$ cat config.mk
export PLATFORM = asap7
export DESIGN_NAME = uart_cmd_master_flat
export DESIGN_NICKNAME = d
export VERILOG_FILES = /design/src/rtl/uart_cmd_master_if.sv /design/src/rtl/uart_cmd_master.sv /design/src/flat_wrapper.sv
export SDC_FILE = /design/constraint.sdc
export NUM_CORES = 1
export LEC_CHECK = 0
export ABC_AREA = 1
export BUFFER_PORTS_ARGS = -buffer_cell BUFx3_ASAP7_75t_R
export CAP_MARGIN = 15
export CORE_ASPECT_RATIO = 0.9
export CORE_MARGIN = 2
export CORE_UTILIZATION = 60
export CORNER = TC
export CTS_BUF_LIST = BUFx4_ASAP7_75t_R BUFx8_ASAP7_75t_R
export CTS_CLUSTER_SIZE = 12
export DETAILED_ROUTE_END_ITERATION = 8
export GPL_ROUTABILITY_DRIVEN = 0
export GPL_TIMING_DRIVEN = 0
export PLACE_DENSITY_LB_ADDON = 0.15
export SLEW_MARGIN = 10
export SYNTH_ARGS = -nofsm -noshare
export SYNTH_HDL_FRONTEND = slang
export SYNTH_SLANG_ARGS = --single-unit
$ cat constraint.sdc
# times in ps, capacitances in fF
create_clock -name i_clk -period 490 [get_ports i_clk]
set_input_delay 49 -clock i_clk [delete_from_list [all_inputs] [get_ports i_clk]]
set_output_delay 49 -clock i_clk [all_outputs]
set_load 10 [all_outputs]
$ cat src/rtl/uart_cmd_master_if.sv
// Request, response and byte-level UART signals of the command master.
// The master modport is the initiator's view; slave is the host/UART side.
interface uart_cmd_master_if;
   logic       i_wr_req;
   logic       i_rd_req;
   logic [7:0] i_addr;
   logic [7:0] i_wr_data;
   logic       o_busy;
   logic [7:0] o_rd_data;
   logic       o_rd_valid;
   logic       o_timeout;
   logic [7:0] o_tx_data;
   logic       o_tx_req;
   logic       i_tx_rdy;
   logic [7:0] i_rx_data;
   logic       i_rx_rdy;
   logic       o_rx_req;

   modport master (
      input  i_wr_req, i_rd_req, i_addr, i_wr_data, i_tx_rdy, i_rx_data, i_rx_rdy,
      output o_busy, o_rd_data, o_rd_valid, o_timeout, o_tx_data, o_tx_req, o_rx_req
   );

   modport slave (
      output i_wr_req, i_rd_req, i_addr, i_wr_data, i_tx_rdy, i_rx_data, i_rx_rdy,
      input  o_busy, o_rd_data, o_rd_valid, o_timeout, o_tx_data, o_tx_req, o_rx_req
   );
endinterface

$ cat src/rtl/uart_cmd_master.sv
// UART command initiator: serialises 'w' addr data / 'r' addr frames and
// collects the one-byte read response with a timeout.
module uart_cmd_master #(
   parameter int TimeoutCycles = 1_000_000,
   parameter int GapCycles     = 16,
   parameter int CntWidth      = 20
) (
   input  logic               i_clk,
   input  logic               i_rst_n,
   uart_cmd_master_if.master  bus
);
   typedef enum logic [2:0] {
      IDLE, LOAD, STROBE, WAIT_LO, WAIT_HI, GAP, RX_WAIT, RX_ACK
   } state_t;

   localparam logic [CntWidth-1:0] GAP_LAST    = CntWidth'(GapCycles - 1);
   localparam logic [CntWidth-1:0] TIMEOUT_CNT = CntWidth'(TimeoutCycles);
   localparam logic [CntWidth-1:0] CNT_MAX     = {CntWidth{1'b1}};

   state_t                state_r, state_nx_s;
   logic [1:0]            idx_r, idx_nx_s;
   logic                  op_wr_r, op_wr_nx_s;
   logic [7:0]            addr_r, addr_nx_s;
   logic [7:0]            data_r, data_nx_s;
   logic [CntWidth-1:0]   cnt_r, cnt_nx_s, cnt_inc_s;
   logic                  last_s;
   logic                  rd_latch_s;
   logic                  timeout_s;
   logic                  drain_s;

   function automatic logic [7:0] frame_byte(input logic is_wr, input logic [1:0] idx,
                                             input logic [7:0] addr, input logic [7:0] data);
      case (idx)
         2'd0:    frame_byte = is_wr ? 8'h77 : 8'h72;
         2'd1:    frame_byte = addr;
         default: frame_byte = data;
      endcase
   endfunction

   assign last_s    = (idx_r == (op_wr_r ? 2'd2 : 2'd1));
   assign cnt_inc_s = (cnt_r == CNT_MAX) ? cnt_r : cnt_r + CntWidth'(1);
   // Stray bytes outside the read window are consumed; never two strobes back to back.
   assign drain_s   = bus.i_rx_rdy && !bus.o_rx_req &&
                      (state_r != RX_WAIT) && (state_r != RX_ACK);

   // Next-state and frame bookkeeping.
   always_comb begin
      state_nx_s = state_r;
      idx_nx_s   = idx_r;
      op_wr_nx_s = op_wr_r;
      addr_nx_s  = addr_r;
      data_nx_s  = data_r;
      cnt_nx_s   = cnt_r;
      rd_latch_s = 1'b0;
      timeout_s  = 1'b0;
      case (state_r)
         IDLE: begin
            if (bus.i_wr_req || bus.i_rd_req) begin
               op_wr_nx_s = bus.i_wr_req;
               addr_nx_s  = bus.i_addr;
               data_nx_s  = bus.i_wr_data;
               idx_nx_s   = 2'd0;
               state_nx_s = LOAD;
            end else begin
               state_nx_s = IDLE;
            end
         end
         LOAD: begin
            if (bus.i_tx_rdy) state_nx_s = STROBE;
            else              state_nx_s = LOAD;
         end
         STROBE: state_nx_s = WAIT_LO;
         WAIT_LO: begin
            if (!bus.i_tx_rdy) state_nx_s = WAIT_HI;
            else               state_nx_s = WAIT_LO;
         end
         WAIT_HI: begin
            if (bus.i_tx_rdy) begin
               cnt_nx_s   = '0;
               state_nx_s = GAP;
            end else begin
               state_nx_s = WAIT_HI;
            end
         end
         GAP: begin
            if (cnt_r >= GAP_LAST) begin
               if (!last_s) begin
                  idx_nx_s   = idx_r + 2'd1;
                  state_nx_s = LOAD;
               end else if (op_wr_r) begin
                  state_nx_s = IDLE;
               end else begin
                  cnt_nx_s   = '0;
                  state_nx_s = RX_WAIT;
               end
            end else begin
               cnt_nx_s = cnt_inc_s;
            end
         end
         RX_WAIT: begin
            // A byte on the boundary cycle still beats the timeout.
            if (bus.i_rx_rdy && !bus.o_rx_req) begin
               rd_latch_s = 1'b1;
               state_nx_s = RX_ACK;
            end else if (cnt_r >= TIMEOUT_CNT) begin
               timeout_s  = 1'b1;
               state_nx_s = IDLE;
            end else begin
               cnt_nx_s = cnt_inc_s;
            end
         end
         RX_ACK:  state_nx_s = IDLE;
         default: state_nx_s = IDLE;
      endcase
   end

   // State, latched request and registered outputs.
   always_ff @(posedge i_clk or negedge i_rst_n) begin
      if (!i_rst_n) begin
         state_r        <= IDLE;
         idx_r          <= 2'd0;
         op_wr_r        <= 1'b0;
         addr_r         <= 8'h00;
         data_r         <= 8'h00;
         cnt_r          <= '0;
         bus.o_busy     <= 1'b0;
         bus.o_tx_req   <= 1'b0;
         bus.o_tx_data  <= 8'h00;
         bus.o_rx_req   <= 1'b0;
         bus.o_rd_valid <= 1'b0;
         bus.o_rd_data  <= 8'h00;
         bus.o_timeout  <= 1'b0;
      end else begin
         state_r        <= state_nx_s;
         idx_r          <= idx_nx_s;
         op_wr_r        <= op_wr_nx_s;
         addr_r         <= addr_nx_s;
         data_r         <= data_nx_s;
         cnt_r          <= cnt_nx_s;
         bus.o_busy     <= (state_nx_s != IDLE);
         bus.o_tx_req   <= (state_nx_s == STROBE);
         bus.o_rx_req   <= (state_nx_s == RX_ACK) || drain_s;
         bus.o_rd_valid <= (state_nx_s == RX_ACK);
         bus.o_timeout  <= timeout_s;
         if (state_nx_s == LOAD) begin
            bus.o_tx_data <= frame_byte(op_wr_nx_s, idx_nx_s, addr_nx_s, data_nx_s);
         end else begin
            bus.o_tx_data <= bus.o_tx_data;
         end
         if (rd_latch_s) begin
            bus.o_rd_data <= bus.i_rx_data;
         end else begin
            bus.o_rd_data <= bus.o_rd_data;
         end
      end
   end
endmodule

$ cat src/flat_wrapper.sv
// flat-port wrapper written by rule: the top's interface ports become plain ports
module uart_cmd_master_flat 
#(
   parameter int TimeoutCycles = 1_000_000,
   parameter int GapCycles     = 16,
   parameter int CntWidth      = 20
)
  (i_clk, i_rst_n, bus_i_wr_req, bus_i_rd_req, bus_i_addr, bus_i_wr_data, bus_i_tx_rdy, bus_i_rx_data, bus_i_rx_rdy, bus_o_busy, bus_o_rd_data, bus_o_rd_valid, bus_o_timeout, bus_o_tx_data, bus_o_tx_req, bus_o_rx_req);
  uart_cmd_master_if bus_i ();
  input  logic i_clk;
  input  logic i_rst_n;
  input wire logic [$bits(bus_i.i_wr_req)-1:0] bus_i_wr_req;
  input wire logic [$bits(bus_i.i_rd_req)-1:0] bus_i_rd_req;
  input wire logic [$bits(bus_i.i_addr)-1:0] bus_i_addr;
  input wire logic [$bits(bus_i.i_wr_data)-1:0] bus_i_wr_data;
  input wire logic [$bits(bus_i.i_tx_rdy)-1:0] bus_i_tx_rdy;
  input wire logic [$bits(bus_i.i_rx_data)-1:0] bus_i_rx_data;
  input wire logic [$bits(bus_i.i_rx_rdy)-1:0] bus_i_rx_rdy;
  output wire logic [$bits(bus_i.o_busy)-1:0] bus_o_busy;
  output wire logic [$bits(bus_i.o_rd_data)-1:0] bus_o_rd_data;
  output wire logic [$bits(bus_i.o_rd_valid)-1:0] bus_o_rd_valid;
  output wire logic [$bits(bus_i.o_timeout)-1:0] bus_o_timeout;
  output wire logic [$bits(bus_i.o_tx_data)-1:0] bus_o_tx_data;
  output wire logic [$bits(bus_i.o_tx_req)-1:0] bus_o_tx_req;
  output wire logic [$bits(bus_i.o_rx_req)-1:0] bus_o_rx_req;
  assign bus_i.i_wr_req = bus_i_wr_req;
  assign bus_i.i_rd_req = bus_i_rd_req;
  assign bus_i.i_addr = bus_i_addr;
  assign bus_i.i_wr_data = bus_i_wr_data;
  assign bus_i.i_tx_rdy = bus_i_tx_rdy;
  assign bus_i.i_rx_data = bus_i_rx_data;
  assign bus_i.i_rx_rdy = bus_i_rx_rdy;
  assign bus_o_busy = bus_i.o_busy;
  assign bus_o_rd_data = bus_i.o_rd_data;
  assign bus_o_rd_valid = bus_i.o_rd_valid;
  assign bus_o_timeout = bus_i.o_timeout;
  assign bus_o_tx_data = bus_i.o_tx_data;
  assign bus_o_tx_req = bus_i.o_tx_req;
  assign bus_o_rx_req = bus_i.o_rx_req;
  uart_cmd_master #(.TimeoutCycles(TimeoutCycles), .GapCycles(GapCycles), .CntWidth(CntWidth)) u_core (.i_clk(i_clk), .i_rst_n(i_rst_n), .bus(bus_i));
endmodule
$ cat asap7_excerpts/config.mk
# Excerpt of asap7/config.mk
# The design's config.mk overrides what is set with ?=.
export DONT_USE_CELLS          = *x1p*_ASAP7* *xp*_ASAP7*
export DONT_USE_CELLS          += SDF* ICG*
export MIN_ROUTING_LAYER       ?= M2
export MIN_CLK_ROUTING_LAYER   ?= M4
export MAX_ROUTING_LAYER       ?= M7
$ cat asap7_excerpts/tech.lef
# Excerpt of asap7/lef/asap7_tech_1x_201209.lef
LAYER M2
  TYPE ROUTING ;
  DIRECTION HORIZONTAL ;
  WIDTH 0.018 ;
  PITCH 0.045 0.036 ;
END M2
LAYER M3
  TYPE ROUTING ;
  DIRECTION VERTICAL ;
  PITCH 0.036 ;
  WIDTH 0.018 ;
END M3
LAYER M4
  TYPE ROUTING ;
  DIRECTION HORIZONTAL ;
  PITCH 0.048 ;
  WIDTH 0.024 ;
END M4
LAYER M5
  TYPE ROUTING ;
  DIRECTION VERTICAL ;
  PITCH 0.048 ;
  WIDTH 0.024 ;
END M5
LAYER M6
  TYPE ROUTING ;
  DIRECTION HORIZONTAL ;
  PITCH 0.064 ;
  WIDTH 0.032 ;
END M6
LAYER M7
  TYPE ROUTING ;
  DIRECTION VERTICAL ;
  PITCH 0.064 ;
  WIDTH 0.032 ;
  TYPE ROUTING ;
  DIRECTION VERTICAL ;
END M7
# Excerpt of asap7/lef/asap7sc7p5t_28_R_1x_220121a.lef
SITE asap7sc7p5t
  CLASS CORE ;
  SIZE 0.054 BY 0.270 ;
END asap7sc7p5t
$ cat asap7_excerpts/setRC.tcl
# Excerpt of asap7/setRC.tcl
# Resistance in kohm and capacitance in fF, per um of wire. Final timing uses extracted values instead.
set_layer_rc -layer M2 -resistance 4.62311E-02 -capacitance 1.84542E-01
set_layer_rc -layer M3 -resistance 3.63251E-02 -capacitance 1.53955E-01
set_layer_rc -layer M4 -resistance 2.03083E-02 -capacitance 1.89434E-01
set_layer_rc -layer M5 -resistance 1.93005E-02 -capacitance 1.71593E-01
set_layer_rc -layer M6 -resistance 1.18619E-02 -capacitance 1.76146E-01
set_layer_rc -layer M7 -resistance 1.25311E-02 -capacitance 1.47030E-01
set_wire_rc -signal -resistance 3.23151E-02 -capacitance 1.73323E-01
set_wire_rc -clock -resistance 5.13971E-02 -capacitance 1.44549E-01
$ cat asap7_excerpts/cells.lib
/* An excerpt, not the whole library; the values are those that the flow read. Cells: for some kinds
   of gate, the type with the most instances after synthesis of run 1. It also covers part of the
   worst setup path after layout of run 1. Some of that path's arcs have their delay table, with
   only the index points near the path's slews and loads. Of an arc's conditions, only those that
   set its delay on the path are kept. All files have the units and conditions of the first. Other
   cells, attributes and tables are omitted. */
/* asap7/lib/NLDM/asap7sc7p5t_AO_RVT_TT_nldm_211120.lib.gz */
library (asap7sc7p5t_AO_RVT_TT_nldm_211120) {
  delay_model : table_lookup;
  capacitive_load_unit (1,ff);
  leakage_power_unit : "1pW";
  time_unit : "1ps";
  voltage_unit : "1V";
  nom_temperature : 25;
  nom_voltage : 0.7;
  operating_conditions (PVT_0P7V_25C) {
    process : 1;
    temperature : 25;
    voltage : 0.7;
  }
  lu_table_template (delay_template_7x7_x1) {
    variable_1 : input_net_transition;
    variable_2 : total_output_net_capacitance;
  }
  cell (AOI21x1_ASAP7_75t_R) {
    area : 0.11664;
    pin (Y) {
      direction : output;
      function : "(!A1 * !B) + (!A2 * !B)";
      timing () {
        related_pin : "B";
        timing_sense : negative_unate;
        timing_type : combinational;
        when : "(A1 * !A2)";
        cell_fall (delay_template_7x7_x1) {
          index_1 ("10, 20");
          index_2 ("2.88, 5.76, 11.52");
          values ( \
            "13.9394, 21.1245, 35.29", \
            "17.3159, 24.5138, 38.6495" \
          );
        }
      }
    }
    pin (A1) {
      direction : input;
      capacitance : 1.11252;
    }
    pin (A2) {
      direction : input;
      capacitance : 0.963289;
    }
    pin (B) {
      direction : input;
      capacitance : 1.13437;
    }
  }
}
/* asap7/lib/NLDM/asap7sc7p5t_INVBUF_RVT_TT_nldm_220122.lib.gz */
library (asap7sc7p5t_INVBUF_RVT_TT_nldm_211120) {
  lu_table_template (delay_template_7x7_x1) {
    variable_1 : input_net_transition;
    variable_2 : total_output_net_capacitance;
  }
  cell (BUFx12f_ASAP7_75t_R) {
    area : 0.26244;
    pin (Y) {
      direction : output;
      function : "A";
      timing () {
        related_pin : "A";
        timing_sense : positive_unate;
        timing_type : combinational;
        cell_rise (delay_template_7x7_x1) {
          index_1 ("40, 80");
          index_2 ("11.52, 23.04, 46.08");
          values ( \
            "27.7024, 32.2982, 40.6709", \
            "34.5034, 39.1339, 47.5545" \
          );
        }
      }
    }
    pin (A) {
      direction : input;
      capacitance : 2.34288;
    }
  }
  cell (INVx1_ASAP7_75t_R) {
    area : 0.04374;
    leakage_power () {
      value : 51.1588;
    }
    pin (Y) {
      direction : output;
      function : "!A";
    }
    pin (A) {
      direction : input;
      capacitance : 0.619928;
    }
  }
  cell (INVx3_ASAP7_75t_R) {
    area : 0.0729;
    pin (Y) {
      direction : output;
      function : "!A";
      timing () {
        related_pin : "A";
        timing_sense : negative_unate;
        timing_type : combinational;
        cell_rise (delay_template_7x7_x1) {
          index_1 ("40, 80");
          index_2 ("2.88, 5.76");
          values ( \
            "17.0825, 23.2044", \
            "23.0968, 31.5099" \
          );
        }
      }
    }
    pin (A) {
      direction : input;
      capacitance : 1.76686;
    }
  }
}
/* asap7/lib/NLDM/asap7sc7p5t_OA_RVT_TT_nldm_211120.lib.gz */
library (asap7sc7p5t_OA_RVT_TT_nldm_211120) {
  cell (OAI21x1_ASAP7_75t_R) {
    area : 0.11664;
    leakage_power () {
      value : 140.085;
    }
    pin (Y) {
      direction : output;
      function : "(!A1 * !A2) + (!B)";
    }
    pin (A1) {
      direction : input;
      capacitance : 1.1124;
    }
    pin (A2) {
      direction : input;
      capacitance : 0.952497;
    }
    pin (B) {
      direction : input;
      capacitance : 1.25069;
    }
  }
}
/* asap7/lib/NLDM/asap7sc7p5t_SEQ_RVT_TT_nldm_220123.lib */
library (asap7sc7p5t_SEQ_RVT_TT_nldm_220123) {
  cell (DFFASRHQNx1_ASAP7_75t_R) {
    area : 0.37908;
    leakage_power () {
      value : 288.555;
    }
    pin (QN) {
      direction : output;
      function : "IQN";
    }
    pin (CLK) {
      direction : input;
      capacitance : 0.462899;
    }
    pin (D) {
      direction : input;
      capacitance : 0.561679;
    }
    pin (RESETN) {
      direction : input;
      capacitance : 0.73979;
    }
    pin (SETN) {
      direction : input;
      capacitance : 1.07945;
    }
    ff (IQN,IQNN) {
      clear : "!SETN";
      clocked_on : "CLK";
      next_state : "!D";
      preset : "!RESETN";
    }
  }
}
/* asap7/lib/NLDM/asap7sc7p5t_SIMPLE_RVT_TT_nldm_211120.lib.gz */
library (asap7sc7p5t_SIMPLE_RVT_TT_nldm_211120) {
  lu_table_template (delay_template_7x7_x1) {
    variable_1 : input_net_transition;
    variable_2 : total_output_net_capacitance;
  }
  cell (NAND2x1_ASAP7_75t_R) {
    area : 0.08748;
    leakage_power () {
      value : 91.2355;
    }
    pin (Y) {
      direction : output;
      function : "(!A) + (!B)";
    }
    pin (A) {
      direction : input;
      capacitance : 0.990183;
    }
    pin (B) {
      direction : input;
      capacitance : 0.990331;
    }
  }
  cell (NAND2x2_ASAP7_75t_R) {
    area : 0.1458;
    pin (Y) {
      direction : output;
      function : "(!A) + (!B)";
      timing () {
        related_pin : "B";
        timing_sense : negative_unate;
        timing_type : combinational;
        cell_rise (delay_template_7x7_x1) {
          index_1 ("40, 80, 160");
          index_2 ("11.52, 23.04");
          values ( \
            "42.0118, 64.8345", \
            "56.0028, 79.8764", \
            "77.4247, 108.551" \
          );
        }
      }
    }
    pin (A) {
      direction : input;
      capacitance : 1.92205;
    }
    pin (B) {
      direction : input;
      capacitance : 2.03952;
    }
  }
  cell (NOR2x1_ASAP7_75t_R) {
    area : 0.08748;
    leakage_power () {
      value : 82.0628;
    }
    pin (Y) {
      direction : output;
      function : "(!A * !B)";
    }
    pin (A) {
      direction : input;
      capacitance : 1.00136;
    }
    pin (B) {
      direction : input;
      capacitance : 1.01718;
    }
  }
}
# Cells and area after synthesis of run 1, for the excerpt's cell types
# lib_cell n area_um2
set synth_cell_usage {}
lappend synth_cell_usage {NOR2x1 64 5.599}
lappend synth_cell_usage {DFFASRHQNx1 63 23.882}
lappend synth_cell_usage {INVx1 63 2.756}
lappend synth_cell_usage {NAND2x1 47 4.112}
lappend synth_cell_usage {OAI21x1 45 5.249}
lappend synth_cell_usage {AOI21x1 25 2.916}
lappend synth_cell_usage {NAND2x2 14 2.041}
lappend synth_cell_usage {INVx3 2 0.146}
lappend synth_cell_usage {BUFx12f 1 0.262}
lappend synth_cell_usage {{other types (21)} 128 12.758}
lappend synth_cell_usage {{all cells} 452 59.720}

# Cell delays on the worst setup path of the routed design of run 1
# Loads are pin plus wire capacitance. Wire resistance can move a delay away from a plain table lookup.
dict set report layout_path_start {
  kind {register to register}
  launch_clk_at_ps 61.4
}
# lib_cell arc edges wire_delay_in_ps in_slew_ps output_load_fF arc_delay_ps
set layout_arcs {}
lappend layout_arcs {DFFASRHQNx1 {CLK -> QN} {rise -> fall} 0.0 21.9 5.98 86.6}
lappend layout_arcs {INVx3 {A -> Y} {fall -> rise} 0.9 59.7 4.99 25.2}
lappend layout_arcs {NAND2x2 {B -> Y} {rise -> fall} 0.3 30.4 2.70 14.7}
lappend layout_arcs {NOR2x2 {B -> Y} {fall -> rise} 0.2 17.1 9.11 26.7}
lappend layout_arcs {NAND2x2 {B -> Y} {rise -> fall} 1.2 48.3 4.98 22.6}
lappend layout_arcs {BUFx6f {A -> Y} {fall -> fall} 0.3 28.8 8.84 27.6}
lappend layout_arcs {NAND2x1 {A -> Y} {fall -> rise} 1.0 16.7 1.20 16.5}
lappend layout_arcs {AOI21x1 {B -> Y} {rise -> fall} 0.1 18.4 8.21 29.0}
lappend layout_arcs {NAND2x2 {B -> Y} {fall -> rise} 2.0 61.3 12.38 50.6}
lappend layout_arcs {BUFx12f {A -> Y} {rise -> rise} 1.5 68.3 12.83 32.6}
lappend layout_arcs {OA21x2 {A1 -> Y} {rise -> rise} 1.4 17.5 0.64 23.0}
dict set report layout_capture {
  t_arrival_ps 425.6
  t_required_ps 534.0
  path_slack_ps 108.5
}

==> summary.md, run 1 <==
| Metric | Value |
|---|---|
| Outcome | complete, no violations |
| Total CTS buffers | 9 |
| CP startpoint | u_core.state_r[1] |
| Seq/Total Area, Yosys | 40.0% |
| Detailed Route WL | 1090 um |
| Largest net degree at the start of global routing | 64 |
| Crit Reg-Reg Startpoint | u_core.state_r[1] |
| Crit start category | flip-flop |
| Fill cell count | 504 |
| Global-route usage over all layers | 6.99% |
| H-tree levels | 3 |
| Least-Margin Pin Slew | 228 ps |
| Worst skew pair latency | 62 ps |
| Post-synthesis cell count | 452 |
| Reg clk slew, reported paths | 22 ps |
| Clock Path Buffers | 2 |
| TritonCTS clock tree | done |
| Pleak | 52.2 nW |
| PortBufs | 50 |
| Minimum clock period | 382 ps |
| Area of the multi-input gates | 31.0 um^2 |
| Final setup fails | 0 |
| Clock Skew | 4.09 ps |
| CTS root buffer | BUFx4 |
| Placement Rows | 34 |
| Syn_area_per_cell | 0.132 um^2 |
| Pre-CTS setup slack | 113 ps |
| Post-CTS sizing | 0 |
| Util after Layout | 73.4% |
| First-pass GRT wire length | 1800 um |
| Die area | 195 um^2 |
| # Max-Cap Violations | 0 |
| Final worst-path cycle share | 77.9% |
| Die width | 14.5 um |
| HPWL Detailed | 862 um |
| Pre-antenna DRT Iters | 4 |
| Die height | 13.5 um |
| Fin. max-slew vios | 0 |
| Seq cells post-synth | 63 |
| Peak Freq | 2.62 GHz |
| Initial core utilization | 62.4% |
| Worst Path Arrival | 426 ps |
| Vias | 4086 |
| Core Region | 95.7 um^2 |
| Register area | 23.9 um^2 |
| Setup Buffers After CTS | 0 |
| Synth Flop Type | DFFASRHQNx1 |
| RSZ-0062 raised after global routing | false |
| Max FO, Critical Path | 10 |
| Total congestion overflow | 0 |
| Async S/R FF share, synth | 100% |
| HP Class | in2async |
| Antenna Nets Post-Route | 0 |
| DRC Markers | 0 |
| Vias/cell | 6.32 |
| Iter 0 DRT Violations | 88 |
| WS Path Type | reg2reg |
| Routed WL per cell | 1.68 um |
| Final WS setup | 108 ps |
| CTS Hold Bufs | 0 |
| Worst EP required | 534 ps |
| Setup crit end kind | flip-flop |
| Fin Setup TNS | 0 ps |
| Share of cells above drive strength 1 | 24.0% |
| Power Dens Cells | 11900 mW/mm^2 |
| # IOs | 51 |
| Rel. slew slack | 28.6% |
| Ant diodes | 0 |
| P&R area growth vs syn | 17.5% |
| Overall power | 832 uW |
| Post-Syn Area | 59.7 um^2 |
| Final-report hold violation count | 0 |
| Yosys cell types | 30 |
| Max VDD drop | 6680 uV |
| Nets | 605 |
| Clock sinks | 63 |
| Yosys warns | 1 |
| Vias in the first global route | 3795 |
## area by class of cell
type,count,share of cell area (%)
Clock buffer,11,1.60
Sequential cell,63,34.0
Tie cell,63,3.93
Multi-Input combinational cell,302,44.2
Clock inverter,4,0.395
Inverter,73,4.80
Timing Repair Buffer,50,6.23
Tap cell,68,2.83
Buffer,13,1.99
## Yosys cell counts, types with 6 or more instances
| cell | number | area (um^2) |
|---|---|---|
| DFFASRHQNx1 | 63 | 23.9 |
| AND3x1 | 17 | 1.49 |
| NOR2x1 | 64 | 5.60 |
| NAND2x2 | 14 | 2.04 |
| BUFx2 | 6 | 0.437 |
| AO21x1 | 33 | 2.89 |
| INVx2 | 8 | 0.467 |
| OAI21x1 | 45 | 5.25 |
| NAND2x1 | 47 | 4.11 |
| OA21x2 | 10 | 1.02 |
| AOI21x1 | 25 | 2.92 |
| AND2x2 | 17 | 1.49 |
| NAND3x1 | 6 | 0.962 |
| INVx1 | 63 | 2.76 |
## state kept, by name, summed over array words and instances, names as in the netlist
register / count
u_core.addr_r: 8
u_core.bus.o_busy: 1
u_core.bus.o_rd_data: 8
u_core.bus.o_rd_valid: 1
u_core.bus.o_rx_req: 1
u_core.bus.o_timeout: 1
u_core.bus.o_tx_data: 8
u_core.bus.o_tx_req: 1
u_core.cnt_r: 20
u_core.data_r: 8
u_core.idx_r: 2
u_core.op_wr_r: 1
u_core.state_r: 3
## routing by layer
layer	share of wire (%)	track usage, %	wire length, um	vias up
M7	0	0	0	-
M3	47	13.3	513	221
M5	4.0	2.06	44	0
M4	9.4	2.20	103	42
M6	0	0	0	0
M1	-	-	-	1613
M2	39	16.5	429	2210
## worst paths after layout
path	cells past startpoint	slack (ps)	endpoint
worst max-delay path	10	108	u_core.cnt_r[19]
max in group asynchronous	1	414	u_core.cnt_r[15]
min in group i_clk	2	6	u_core.bus.o_tx_req
worst min-delay path	1	4	u_core.bus.o_rd_data[3]
worst max register to register	10	108	u_core.cnt_r[19]
worst min register to register	1	63	u_core.cnt_r[11]
## critical path: stages (launching register included)
cell and delay [ps]:
DFFASRHQNx1 87, INVx3 25, NAND2x2 15, NOR2x2 27, NAND2x2 23, BUFx6f 28
NAND2x1 17, AOI21x1 29, NAND2x2 51, BUFx12f 33, OA21x2 23
## cells in the final DEF (no fill, tap or decap), drive strengths merged, types with 2 or more instances in the layout
cell / instances
AND2: 18
OR2: 2
NOR2: 69
OR3: 2
OAI22: 5
INV: 77
TIEHI: 63
OA21: 10
DFFASRHQN: 63
NAND2: 61
OAI21: 45
AO21: 33
AOI21: 25
NOR3: 5
BUF: 74
AND3: 17
NAND3: 6
## power by group
group	internal (mW)	switching, mW
clock	0.0428	0.0541
combinational	0.159	0.355
sequential	0.199	0.0218
## cells by family after synthesis
| kind of cell | synth area share, % |
|---|---|
| AND/OR/NAND/NOR | 29.8 |
| other | 0.0732 |
| XOR/XNOR | 0.269 |
| flip-flops | 40.0 |
| buffers and inverters | 7.98 |
| AO/OA/AOI/OAI | 21.9 |
## through the flow
stage / area, um^2 / hold WS [ps] / std cells
after detailed placement: 68.8 / 62.7 / 632
after global routing: 70.2 / 1.06 / 647
after global placement: 68.8 / 63.0 / 632
after floorplan: 62.4 / 27.8 / 514
final: 70.2 / 4.48 / 647
after CTS: 70.2 / 5.76 / 647
No activity file was read; power rests on OpenSTA's default activity.
==> run 2: changes to the inputs <==
--- a/config.mk
+++ b/config.mk
@@ -10,7 +10,7 @@
 export CAP_MARGIN = 15
 export CORE_ASPECT_RATIO = 0.9
 export CORE_MARGIN = 2
-export CORE_UTILIZATION = 60
+export CORE_UTILIZATION = 55
 export CORNER = TC
 export CTS_BUF_LIST = BUFx4_ASAP7_75t_R BUFx8_ASAP7_75t_R
 export CTS_CLUSTER_SIZE = 12
==> constraint.sdc (replaced) <==
# times in ps, capacitances in fF
create_clock -name i_clk -period 325 [get_ports i_clk]
set_input_delay 32.5 -clock i_clk [delete_from_list [all_inputs] [get_ports i_clk]]
set_output_delay 32.5 -clock i_clk [all_outputs]
set_load 10 [all_outputs]
==> run 2 against run 1 <==
  * Count of clock-buffer cells in the layout did not move
  * Setup slack got worse by 110 ps
  * Critical path depth did not move
  * Global-route usage fell by 0.15 points
  * Hold slack got worse by 2.7 ps
==> summary.md, run 2 (synthesized netlist as in run 1, its figures left out) <==
| Metric | Value |
|---|---|
| Util after Layout | 75.4% |
| Vias/cell | 6.13 |
| Vias in the first global route | 4093 |
| Global-route usage over all layers | 6.84% |
| First-pass GRT wire length | 1910 um |
| Pre-CTS setup slack | -47.0 ps |
| HP Class | in2reg |
| Top delay family on crit path | simple AND/OR/NAND/NOR gates |
| Clock sinks | 63 |
| Most frequent cells in the layout | BUFx3 (126), DFFASRHQNx1 (63), TIEHIx1 (63) |
| HPWL Detailed | 848 um |
| Die height | 13.9 um |
| Nets | 703 |
| Final worst-path cycle share | 99.1% |
| # Max-Cap Violations | 0 |
| M3 WL | 602 um |
| M2 wire length | 473 um |
| Most frequent CP cell | OAI21x1 |
| Hold Slack | 1.74 ps |
| Reg clk slew, reported paths | 21 ps |
| # IOs | 51 |
| Crit start category | flip-flop |
| Vias | 4595 |
| Minimum clock period | 322 ps |
| Die area | 208 um^2 |
| Final setup fails | 0 |
| Power Dens Cells | 18000 mW/mm^2 |
| Max VDD drop | 12900 uV |
| Largest net degree at the start of global routing | 64 |
| Comb power frac | 66.6% |
| Reg power frac | 23.1% |
| Least-Margin Pin Slew | 204 ps |
| Cell Count, Final, Fillers Out | 749 |
| Clk pwr share | 10.3% |
| RSZ-0062 raised after global routing | true |
| Initial core utilization | 56.3% |
| Clock Skew | 3.94 ps |
| Worst skew pair latency | 62 ps |
| Antenna Nets Post-Route | 0 |
| TritonCTS clock tree | done |
| Max FFs per register | 20 |
| Worst-path cell with the longest stage delay | DFFASRHQNx1 |
| Fin. max-slew vios | 0 |
| Psw | 701 uW |
| Total congestion overflow | 0 |
| H-tree levels | 3 |
| Rel. slew slack | 36.2% |
| WS Path Type | reg2reg |
| M4 WL | 108 um |
| Pre-antenna DRT Iters | 3 |
| Max FO, Critical Path | 7 |
| Setup crit end kind | flip-flop |
| Detailed Route WL | 1230 um |
| Routed WL per cell | 1.64 um |
| Worst Path Arrival | 366 ps |
| Peak Freq | 3.10 GHz |
| Slowest stage delay, CP | 75 ps |
| Core Region | 106 um^2 |
| DRC Markers | 0 |
| PortBufs | 50 |
| Placed cells | 636 |
| Largest register by flop count | u_core.cnt_r |
| Switch share | 48.8% |
| Share of cells above drive strength 1 | 37.8% |
| Final WS setup | 2.81 ps |
| CTS root buffer | BUFx4 |
| Iter 0 DRT Violations | 80 |
| Clock Path Buffers | 2 |
| Commonest non-fill, non-tap cell in the layout | BUFx3 |
| Critical path, cell by cell | BUFx3 -> AND3x1 -> BUFx6f -> OAI21x1 -> NAND2x2 -> NAND2x2 -> BUFx2 -> NAND2x1 -> OAI21x1 -> OAI21x1 |
| Placement Rows | 36 |
| Outcome | complete, no violations |
| Pleak | 69.6 nW |
| Worst path bufs/invs | 3 |
| Total CTS buffers | 9 |
| Worst EP required | 369 ps |
| Pint | 734 uW |
| Die width | 15.0 um |
| Ant diodes | 0 |
| P&R area growth vs syn | 33.8% |
| Final-report hold violation count | 0 |
==> run 2: final cells by class <==
class | count | area [um^2]
Tap cell | 72 | 2.10
Multi-Input combinational cell | 302 | 31.8
Clock inverter | 4 | 0.277
Buffer | 13 | 1.68
Fill cell | 548 | 26.1
Sequential cell | 63 | 23.9
Timing Repair Buffer | 148 | 12.8
Inverter | 73 | 3.53
Tie cell | 63 | 2.76
Clock buffer | 11 | 1.12
==> run 2: per-layer routing <==
layer,up-vias,GRT usage [%],share of wire [%]
M7,-,0,0
M6,0,0,0
M5,0,2.48,3.4
M4,45,1.68,8.8
M3,252,13.3,49
M2,2489,16.0,39
M1,1809,-,-
==> run 2: power groups by stage <==
stage	Combinational [mW]	Clock (mW)	Sequential (mW)
after floorplan	0.666	0	0.336
after global placement	0.781	0	0.338
after detailed placement	0.788	0	0.339
after CTS	0.864	0.149	0.331
after global routing	0.994	0.157	0.335
final	0.956	0.148	0.332
==> run 2: metrics by stage <==
step / instance area [um^2] / TNS (ps) / power (mW)
after floorplan: 62.7 / -65.5 / 1.00
after global placement: 69.2 / -847 / 1.12
after detailed placement: 69.2 / -922 / 1.13
after CTS: 74.9 / -45.2 / 1.34
after global routing: 79.9 / -59.3 / 1.49
final: 79.9 / 0 / 1.44
==> run 2: what timing repair did <==
action,4_1_cts,5_1_grt
resized for setup,4,21
endpoints found under the setup margin,29,29
hold buffers,15,4
cloned,0,2
endpoints found under the hold margin,15,4
pin swaps,12,33
setup buffers,34,44
==> run 2: final timing paths <==
check,start,end,slack [ps],cells after the start
max in group asynchronous,i_rst_n,u_core.cnt_r[3],259,2
min,bus_i_wr_data[7],u_core.data_r[7],2,4
max,u_core.state_r[1],u_core.bus.o_tx_data[4],3,10
min reg2reg,u_core.data_r[7],u_core.data_r[7],65,2
min in group asynchronous,i_rst_n,u_core.bus.o_rd_data[6],8,2
max reg2reg,u_core.state_r[1],u_core.bus.o_tx_data[4],3,10
==> run 2: worst reg2reg max path, stage delays in order (launching register included) <==
cell,delay [ps]
DFFASRHQNx1,75
BUFx3,28
AND3x1,29
BUFx6f,23
OAI21x1,27
NAND2x2,26
NAND2x2,15
BUFx2,31
NAND2x1,19
OAI21x1,18
OAI21x1,15
==> run 3: changes to the inputs <==
--- a/config.mk
+++ b/config.mk
@@ -10,9 +10,9 @@
 export CAP_MARGIN = 15
 export CORE_ASPECT_RATIO = 0.9
 export CORE_MARGIN = 2
-export CORE_UTILIZATION = 55
+export CORE_UTILIZATION = 54
 export CORNER = TC
-export CTS_BUF_LIST = BUFx4_ASAP7_75t_R BUFx8_ASAP7_75t_R
+export CTS_BUF_LIST = BUFx8_ASAP7_75t_R BUFx16f_ASAP7_75t_R
 export CTS_CLUSTER_SIZE = 12
 export DETAILED_ROUTE_END_ITERATION = 8
 export GPL_ROUTABILITY_DRIVEN = 0
==> run 3 against run 2 <==
  * The flow now finishes with violations (setup timing)
  * First-iteration DRC count up 48%
  * Sequential share of layout area up 0.37 points
  * Setup slack lost 4.3 ps
  * Non-clock buffer count fell by 26
  * Cell count is 3.3% lower
  * Count of clock-buffer cells in the layout decreased by 2
  * Critical path depth up 3
  * Sequential power barely moved
  * Power increased by 3.4%
  * Global-route usage down 0.083 points
  * Routed wire length fell by 3.4%
  * Clock power is 36% higher
==> summary.md, run 3 (synthesized netlist as in run 1, its figures left out) <==
| Metric | Value |
|---|---|
| Nets | 677 |
| Largest register by flop count | u_core.cnt_r |
| Max FFs per register | 20 |
| Ant diodes | 0 |
| Pre-CTS setup slack | -43.7 ps |
| Iter 0 DRT Violations | 118 |
| Routed WL per cell | 1.64 um |
| DRC Markers | 0 |
| Failing checks | setup timing |
| # IOs | 51 |
| PortBufs | 50 |
| Outcome | finished, violations left |
| Setup crit end kind | flip-flop |
| Fin. max-slew vios | 0 |
| Clock Path Buffers | 2 |
| Global-route usage over all layers | 6.76% |
| Die area | 211 um^2 |
| Hold path cells | 2 |
| CTS root buffer | BUFx8 |
| Vias | 4464 |
| Overall power | 1.48 mW |
| Die height | 14.0 um |
| HP Class | in2reg |
| Placement Rows | 36 |
| H-tree levels | 3 |
| Reg clk slew, reported paths | 15 ps |
| Commonest non-fill, non-tap cell in the layout | BUFx3 |
| Final worst-path cycle share | 100% |
| Antenna Nets Post-Route | 0 |
| Total CTS buffers | 9 |
| Worst EP required | 360 ps |
| Worst Reg-to-Reg Cells | 13 |
| Fill cell count | 558 |
| RSZ-0062 raised after global routing | true |
| Least-Margin Pin Slew | 205 ps |
| Pre-antenna DRT Iters | 3 |
| Most frequent cells in the layout | BUFx3 (111), DFFASRHQNx1 (63), TIEHIx1 (63) |
| P&R area growth vs syn | 32.2% |
| Clock sinks | 63 |
| Fin Setup TNS | -6.96 ps |
| Max VDD drop | 11200 uV |
| First-pass GRT wire length | 1880 um |
| Power Dens Cells | 18800 mW/mm^2 |
| Die width | 15.1 um |
| Vias/cell | 6.17 |
| Min-delay src | bus_i_addr[6] |
| # Max-Cap Violations | 0 |
| Worst skew pair latency | 54 ps |
| Pleak | 68.5 nW |
| HPWL Detailed | 839 um |
| Vias in the first global route | 3942 |
| Final setup fails | 6 |
| TritonCTS clock tree | done |
| Max FO, Critical Path | 6 |
| Clock Skew | 3.76 ps |
| Final-report hold violation count | 0 |
| Total congestion overflow | 0 |
| R2r setup slk | -2 ps |
| Worst Path Arrival | 361 ps |
| Detailed Route WL | 1190 um |
| Final WS setup | -1.51 ps |
| Core Region | 107 um^2 |
| Minimum clock period | 327 ps |
| Peak Freq | 3.06 GHz |
| End point of the worst hold path | u_core.addr_r[6] |
| Rel. slew slack | 35.9% |
| Largest net degree at the start of global routing | 64 |
| Reg2reg end | u_core.bus.o_tx_data[1] |
| Initial core utilization | 55.8% |
| Share of cells above drive strength 1 | 35.4% |
| Util after Layout | 73.7% |
| Crit Reg-Reg Startpoint | u_core.state_r[1] |
| Crit start category | flip-flop |
| WS Path Type | reg2reg |
[run 3: cell count changes in the layout (fill, tap and decap cells not counted), sizes merged]
cell	previous run	this run
BUF	172	144
INV	77	80
[run 3: power breakdown]
part           leakage [nW]  internal [mW]  switching (mW)
registers              10.2          0.301          0.0304
clock network          2.81          0.104          0.0969
logic                  55.5          0.359           0.592
[run 3: how the worst max path moves through the flow]
| stage | startpoint | to | slack [ps] |
|---|---|---|---|
| floorplan | u_core.state_r[1] | u_core.cnt_r[13] | -5 |
| finish | u_core.state_r[1] | u_core.bus.o_tx_data[1] | -2 |
| detailed placement | u_core.state_r[1] | u_core.cnt_r[5] | -44 |
| global placement | u_core.state_r[1] | u_core.cnt_r[1] | -44 |
| global route | u_core.state_r[1] | u_core.bus.o_tx_data[1] | -12 |
| CTS | u_core.state_r[1] | u_core.cnt_r[0] | 0.1 |
[run 3: area by class of cell]
type | instances | area (um^2) | area share, %
buffer | 13 | 1.63 | 2.07
multi-input combinational | 302 | 31.9 | 40.4
timing repair buffer | 122 | 11.1 | 14.0
clock buffer | 9 | 1.57 | 1.99
tap | 72 | 2.10 | 2.66
sequential | 63 | 23.9 | 30.2
clock inverter | 7 | 0.583 | 0.739
inverter | 73 | 3.51 | 4.45
tie | 63 | 2.76 | 3.49
[run 3: layer usage]
layer | global-route usage, % | vias to the layer above | wire, um
M5 | 2.22 | 0 | 37
M6 | 0 | 0 | 0
M1 | - | 1757 | -
M4 | 2.04 | 39 | 112
M2 | 16.1 | 2421 | 455
M7 | 0 | - | 0
M3 | 12.7 | 247 | 579
[run 3: repair_timing]
action | CTS | global route
pin swaps | 12 | 18
hold endpoints to repair | 1 | 2
setup buffers | 37 | 30
setup endpoints to repair | 28 | 29
cloned | 0 | 2
hold buffers | 1 | 2
resized for setup | 5 | 18
[run 3: worst max-delay path: stages, from the launching register on]
cell and delay [ps]:
DFFASRHQNx1 72, BUFx3 30, INVx4 11, NAND2x2 11, NOR2x2 22, NAND2x2 20
INVx2 13, NOR2x1 13, NAND3x1 16, NOR2x1 17, NAND2x2 26, NAND2x2 15
BUFx6f 23, OAI21x1 13
[run 3: stage by stage]
| step | hold slack [ps] | instances | instance area (um^2) |
|---|---|---|---|
| detailed placement | 56.4 | 636 | 69.2 |
| finish | 3.33 | 724 | 79.0 |
| CTS | 1.19 | 690 | 75.0 |
| floorplan | 11.3 | 514 | 62.7 |
| global route | 1.11 | 724 | 79.0 |
| global placement | 56.2 | 636 | 69.2 |
